File: src/rtl/regfile_sb_pkg.sv
// regfile_sb_pkg -- shared constants for the register file / scoreboard slice.
//   REG_DATA_WIDTH : default register width in bits
//   REG_ADDR_WIDTH : default register index width (depth = 2**REG_ADDR_WIDTH)
package regfile_sb_pkg;
   localparam int REG_DATA_WIDTH = 64;
   localparam int REG_ADDR_WIDTH = 5;
endpackage

File: src/rtl/regfile_scoreboard.sv
// regfile_scoreboard -- one pending bit per register plus a running count.
// Ports:
//   clk, reset (async, active low)
//   issue_en/issue_rd : marks issue_rd pending at the next edge
//   wb_en/wb_addr     : clears wb_addr pending at the next edge
//   rs_addr           : packed read addresses, NUM_READ x ADDR_WIDTH
//   rs_busy           : per-port pending flag, masked by same-cycle writeback
//   pending_cnt       : number of pending registers (registered)
module regfile_scoreboard
   import regfile_sb_pkg::*;
#(
   parameter int ADDR_WIDTH = REG_ADDR_WIDTH,
   parameter int NUM_READ   = 2
) (
   input  logic                           clk,
   input  logic                           reset,
   input  logic                           issue_en,
   input  logic [ADDR_WIDTH-1:0]          issue_rd,
   input  logic                           wb_en,
   input  logic [ADDR_WIDTH-1:0]          wb_addr,
   input  logic [NUM_READ*ADDR_WIDTH-1:0] rs_addr,
   output logic [NUM_READ-1:0]            rs_busy,
   output logic [ADDR_WIDTH:0]            pending_cnt
);
   localparam int DEPTH = 2 ** ADDR_WIDTH;
   localparam int CNT_W = ADDR_WIDTH + 1;
   localparam logic [CNT_W-1:0] CNT_ONE = CNT_W'(1);

   logic [DEPTH-1:0] r_pending;
   logic [DEPTH-1:0] w_pending_nxt;
   logic [CNT_W-1:0] r_cnt;
   logic             w_set;
   logic             w_clr;
   logic             w_inc;
   logic             w_dec;

   always_comb begin
      w_set         = issue_en && (issue_rd != '0);
      w_clr         = wb_en && (wb_addr != '0);
      w_pending_nxt = r_pending;
      // Set is applied after clear so a new producer supersedes the old one.
      if (w_clr) w_pending_nxt[wb_addr]  = 1'b0;
      if (w_set) w_pending_nxt[issue_rd] = 1'b1;
      w_pending_nxt[0] = 1'b0;
      // Count only real bit transitions; a clear that loses to a set on the
      // same address is not a transition.
      w_inc = w_set && !r_pending[issue_rd];
      w_dec = w_clr && r_pending[wb_addr] && !(w_set && (issue_rd == wb_addr));
   end

   always_ff @(posedge clk or negedge reset) begin
      if (!reset) begin
         r_pending <= '0;
         r_cnt     <= '0;
      end else begin
         r_pending <= w_pending_nxt;
         if (w_inc && !w_dec)      r_cnt <= r_cnt + CNT_ONE;
         else if (w_dec && !w_inc) r_cnt <= r_cnt - CNT_ONE;
      end
   end

   for (genvar gi = 0; gi < NUM_READ; gi++) begin : g_busy
      logic [ADDR_WIDTH-1:0] w_a;
      assign w_a = rs_addr[gi*ADDR_WIDTH +: ADDR_WIDTH];
      // A same-cycle writeback to the source is forwarded, so it is not busy.
      assign rs_busy[gi] = (w_a != '0) && r_pending[w_a] && !(w_clr && (wb_addr == w_a));
   end

   assign pending_cnt = r_cnt;
endmodule

File: src/rtl/regfile_sb.sv
// regfile_sb -- register file with write-to-read bypass and issue scoreboard.
// Ports:
//   clk, reset (async, active low)
//   wb_en/wb_addr/wb_data : writeback; register 0 is never written
//   issue_en/issue_rd     : instruction issue, marks destination pending
//   rs_addr/rs_data       : NUM_READ combinational read ports, packed
//   rs_busy/hazard        : per-port pending flag and its OR
//   pending_cnt           : number of pending registers
module regfile_sb
   import regfile_sb_pkg::*;
#(
   parameter int DATA_WIDTH = REG_DATA_WIDTH,
   parameter int ADDR_WIDTH = REG_ADDR_WIDTH,
   parameter int NUM_READ   = 2
) (
   input  logic                           clk,
   input  logic                           reset,
   input  logic                           wb_en,
   input  logic [ADDR_WIDTH-1:0]          wb_addr,
   input  logic [DATA_WIDTH-1:0]          wb_data,
   input  logic                           issue_en,
   input  logic [ADDR_WIDTH-1:0]          issue_rd,
   input  logic [NUM_READ*ADDR_WIDTH-1:0] rs_addr,
   output logic [NUM_READ*DATA_WIDTH-1:0] rs_data,
   output logic [NUM_READ-1:0]            rs_busy,
   output logic                           hazard,
   output logic [ADDR_WIDTH:0]            pending_cnt
);
   localparam int DEPTH = 2 ** ADDR_WIDTH;

   logic [DATA_WIDTH-1:0] r_mem [DEPTH];
   logic                  w_wr;

   assign w_wr = wb_en && (wb_addr != '0);

   always_ff @(posedge clk or negedge reset) begin
      if (!reset) begin
         for (int k = 0; k < DEPTH; k++) r_mem[k] <= '0;
      end else if (w_wr) begin
         r_mem[wb_addr] <= wb_data;
      end
   end

   for (genvar gi = 0; gi < NUM_READ; gi++) begin : g_rd
      logic [ADDR_WIDTH-1:0] w_a;
      assign w_a = rs_addr[gi*ADDR_WIDTH +: ADDR_WIDTH];
      assign rs_data[gi*DATA_WIDTH +: DATA_WIDTH] =
         (w_a == '0)                ? '0      :
         (w_wr && (wb_addr == w_a)) ? wb_data : r_mem[w_a];
   end

   regfile_scoreboard #(
      .ADDR_WIDTH (ADDR_WIDTH),
      .NUM_READ   (NUM_READ)
   ) u_sb (
      .clk         (clk),
      .reset       (reset),
      .issue_en    (issue_en),
      .issue_rd    (issue_rd),
      .wb_en       (wb_en),
      .wb_addr     (wb_addr),
      .rs_addr     (rs_addr),
      .rs_busy     (rs_busy),
      .pending_cnt (pending_cnt)
   );

   assign hazard = |rs_busy;
endmodule

File: config.mk
export PLATFORM = ihp-sg13g2
export DESIGN_NAME = regfile_sb
export DESIGN_NICKNAME = d
export VERILOG_FILES = /design/src/rtl/regfile_sb_pkg.sv /design/src/rtl/regfile_scoreboard.sv /design/src/rtl/regfile_sb.sv
export SDC_FILE = /design/constraint.sdc
export NUM_CORES = 2
export LEC_CHECK = 0
export ABC_AREA = 1
export BUFFER_PORTS_ARGS = -buffer_cell sg13g2_buf_2
export CORE_MARGIN = 24
export CORE_UTILIZATION = 30
export CTS_BUF_LIST = sg13g2_buf_16
export DETAILED_ROUTE_END_ITERATION = 10
export PLACE_DENSITY = 0.53
export SETUP_SLACK_MARGIN = 0.4
export SYNTH_ARGS = -nofsm -noshare
export SYNTH_HDL_FRONTEND = slang
export SYNTH_SLANG_ARGS = --single-unit
File: constraint.sdc
create_clock -name clk -period 1.8 [get_ports clk]
set_input_delay 0.09 -clock clk [delete_from_list [all_inputs] [get_ports clk]]
set_output_delay 0.09 -clock clk [all_outputs]
set_load 0.01 [all_outputs]
==> flow_metrics.tcl <==
set metrics [dict create \
    ir_drop_mv 21.3 \
    busiest_layer "Metal2" \
    num_io_pins 225 \
    skew_ns 0.00733 \
    cts.sinks 2021 \
    start_kind "flip-flop" \
    start_util 0.302 \
    power_uw 144000 \
    critPathArrivalTime_ns 2.48 \
    power.density_nw_per_um2 546 \
    grt_pass1_wl_mm 1050 \
    numPortBuffers 224 \
    wl_metal2_mm 353 \
    whs_endpoint "r_mem[392]" \
    drtPass1Iterations 5 \
    status "finished, violations left" \
    critPathMaxStageDelay_ns 0.18 \
    slew_violations 0 \
    grt_max_degree 9 \
    timing.rr.start "r_mem[306]" \
    cts_htree_levels 6 \
    drtIter0Drc 11000 \
    path_buf_inv 27 \
    grt_util_metal2 0.283 \
    synth-main-ff-cell "dfrbpq_1" \
    cts-root-buf "buf_16" \
    yosys_warnings 1 \
    clk_path_buf_depth 4 \
    path_common_cell "buf_1" \
    fin_nets 17100 \
    end_kind "flip-flop" \
    crit_family "buffers and inverters" \
    syn_avg_cell_area_sq_um 14.4 \
    metal3_usage 0.206 \
    antenna_found_initial 34 \
    tightest_slew_ns 0.829 \
    critical_path_depth 28 \
    finalWorstSetupSlack_ns -0.344 \
    vias_per_cell 7.23 \
    cts_tree "done" \
    grt-ovfl-total 0 \
    p_leak_uw 28.2 \
    die_y_um 876 \
    rsz0062_at_grt "yes" \
    core_area_sq_um 682000 \
    drcViolationCount 0 \
    rr_endpoint "r_mem[306]" \
    drtAntennaViolNets 0 \
    wl_mm 771 \
    violations "fanout limit, setup timing" \
    hold_path_depth 3 \
    min_from "wb_data[8]" \
    required_ns 2.14 \
    seq_area_sq_um 99500 \
    yosysUniqueCellTypes 36 \
    worst_hold_path_type "in2reg" \
    post-route-period-util 1.19 \
    rrSetupSlack_ns -0.34 \
    gp_congestion 0.526 \
    cts-buffers-inserted 326 \
    drv_fanout 2 \
    fp.dieW_um 876 \
    seq_area_frac_synth 0.481 \
    hold_viol 0 \
    wl_metal3_mm 353 \
    cp_slowest_cell "dfrbpq_1" \
    nFillCells 42700 \
    critPathMaxFanout 2 \
    period_needed_ns 2.14 \
    relSlewSlack 0.669 \
    tns_ns -4.57 \
    syn_area_sq_um 206000 \
    drive_above_1_share 0.210 \
    max_clock_freq_mhz 466 \
    wl_metal4_mm 62.3 \
    crit_type "reg2reg" \
    vias 123000 \
    clock_latency_ns 0.47 \
    area_growth_pct 28.5 \
    detailed_place_hpwl_mm 604 \
    avgRoutedWirePerCell_um 45.2 \
    holdWs_ns 0.210 \
    clk_pin_slew_ns 0.02 \
    core.rowCount 218 \
    syn_inst 14300 \
    nWellTaps 0 \
    setup_viol 46 \
    metal4_usage 0.0106 \
    synth_seq_cells 2021 \
    die_area_sq_um 768000 \
    syn_nets 14400 \
    rr_worst_depth 28 \
    cap_viol_max_count 0 \
    multi_input_area_sq_um 90500 \
    grt_use_total 0.123 \
    grt_pass1_vias 115000 \
]
## registers in the layout, summed over array words and instances, names as in the netlist
signal,cells
r_mem,1984
u_sb.r_pending,31
u_sb.pending_cnt,6
## power breakdown
group / internal (uW) / switching (uW)
sequential: 73900 / 5100
combinational: 10500 / 13100
clock: 26600 / 15000
## cells in the mapped netlist, types with 20 or more instances
library cell	number	share of area
buf_8	20	0.0023
a21o_1	186	0.011
buf_4	31	0.0022
inv_1	811	0.021
nor2_1	1378	0.049
a21oi_1	2444	0.11
a22oi_1	457	0.024
nand2_2	37	0.0020
nor2_2	35	0.0019
nand3_1	940	0.041
a221oi_1	230	0.016
dfrbpq_1	2021	0.48
nor3_1	49	0.0022
o21ai_1	2281	0.10
buf_2	823	0.036
buf_1	676	0.024
nand2_1	1243	0.044
nand2b_1	462	0.020
nand3b_1	26	0.0016
nand4_1	58	0.0031
## worst reg2reg max path, delay by kind of cell, from the launching register on
family	cells	stage delay (ns)
compound gates	1	0.07
buf+inv	27	1.77
flops	1	0.18
## cell usage in the layout (no fill, tap or decap), drive strengths merged, types with 186 or more instances in the layout
| master | synthesis | layout |
|---|---|---|
| a21o | 186 | 186 |
| a21oi | 2448 | 2448 |
| a221oi | 230 | 230 |
| a22oi | 457 | 457 |
| buf | 1560 | 4196 |
| dfrbpq | 2021 | 2021 |
| inv | 826 | 827 |
| nand2 | 1280 | 1280 |
| nand2b | 462 | 462 |
| nand3 | 940 | 940 |
| nor2 | 1413 | 1413 |
| o21ai | 2281 | 2281 |
## worst max path at each step
stage          startpoint             endpoint  slack (ns)
3_5_place_dp   rs_addr[2]          rs_data[15]       -0.69
4_1_cts        r_mem[271]          rs_data[15]       -0.68
5_1_grt        r_mem[399]          rs_data[15]       -0.73
6_report       r_mem[306]           r_mem[306]       -0.34
2_1_floorplan  wb_addr[0]  u_sb.pending_cnt[5]        0.33
3_3_place_gp   rs_addr[2]          rs_data[17]       -0.73
## repair_timing
item	in CTS	in global routing
pin swaps	485	437
hold endpoints to repair	1205	0
endpoints found under the setup margin	137	157
setup buffers	190	72
hold buffers	95	0
gates resized for setup	898	379
## metrics by stage
stage	setup WS, ns	utilization	cell area, sq um	std cells
3_3_place_gp	-0.732	0.351	239000	16400
2_1_floorplan	0.334	-	206000	14300
5_1_grt	-0.731	0.388	264000	17000
4_1_cts	-0.677	0.384	262000	17000
3_5_place_dp	-0.692	0.351	239000	16400
6_report	-0.344	0.388	264000	17100
## area by class of cell
type | instances | share of cell area
diodes | 8 | 0.000165
clock buffers | 329 | 0.0564
clock inverters | 1 | 0.0000412
inverters | 826 | 0.0195
multi-input cells | 9907 | 0.342
flip-flops and latches | 2021 | 0.376
repair buffers | 3962 | 0.206
## per-layer routing
metal | vias to the layer above | share of wire
Metal5 | - | 0.0028
Metal4 | 187 | 0.081
Metal1 | 56400 | -
Metal3 | 6637 | 0.46
Metal2 | 60100 | 0.46
## cells by family (layout without fill, tap and decap cells)
logic type | after synthesis | count (layout) | synth area share
compound gates | 5602 | 5602 | 0.260
xor+xnor | 17 | 17 | 0.00120
buf+inv | 2386 | 5118 | 0.0890
flops | 2021 | 2021 | 0.481
mux | 1 | 1 | 0.0000882
other cells | 0 | 8 | 0
simple gates | 4287 | 4287 | 0.168
Power figures use the tool's default switching activity.
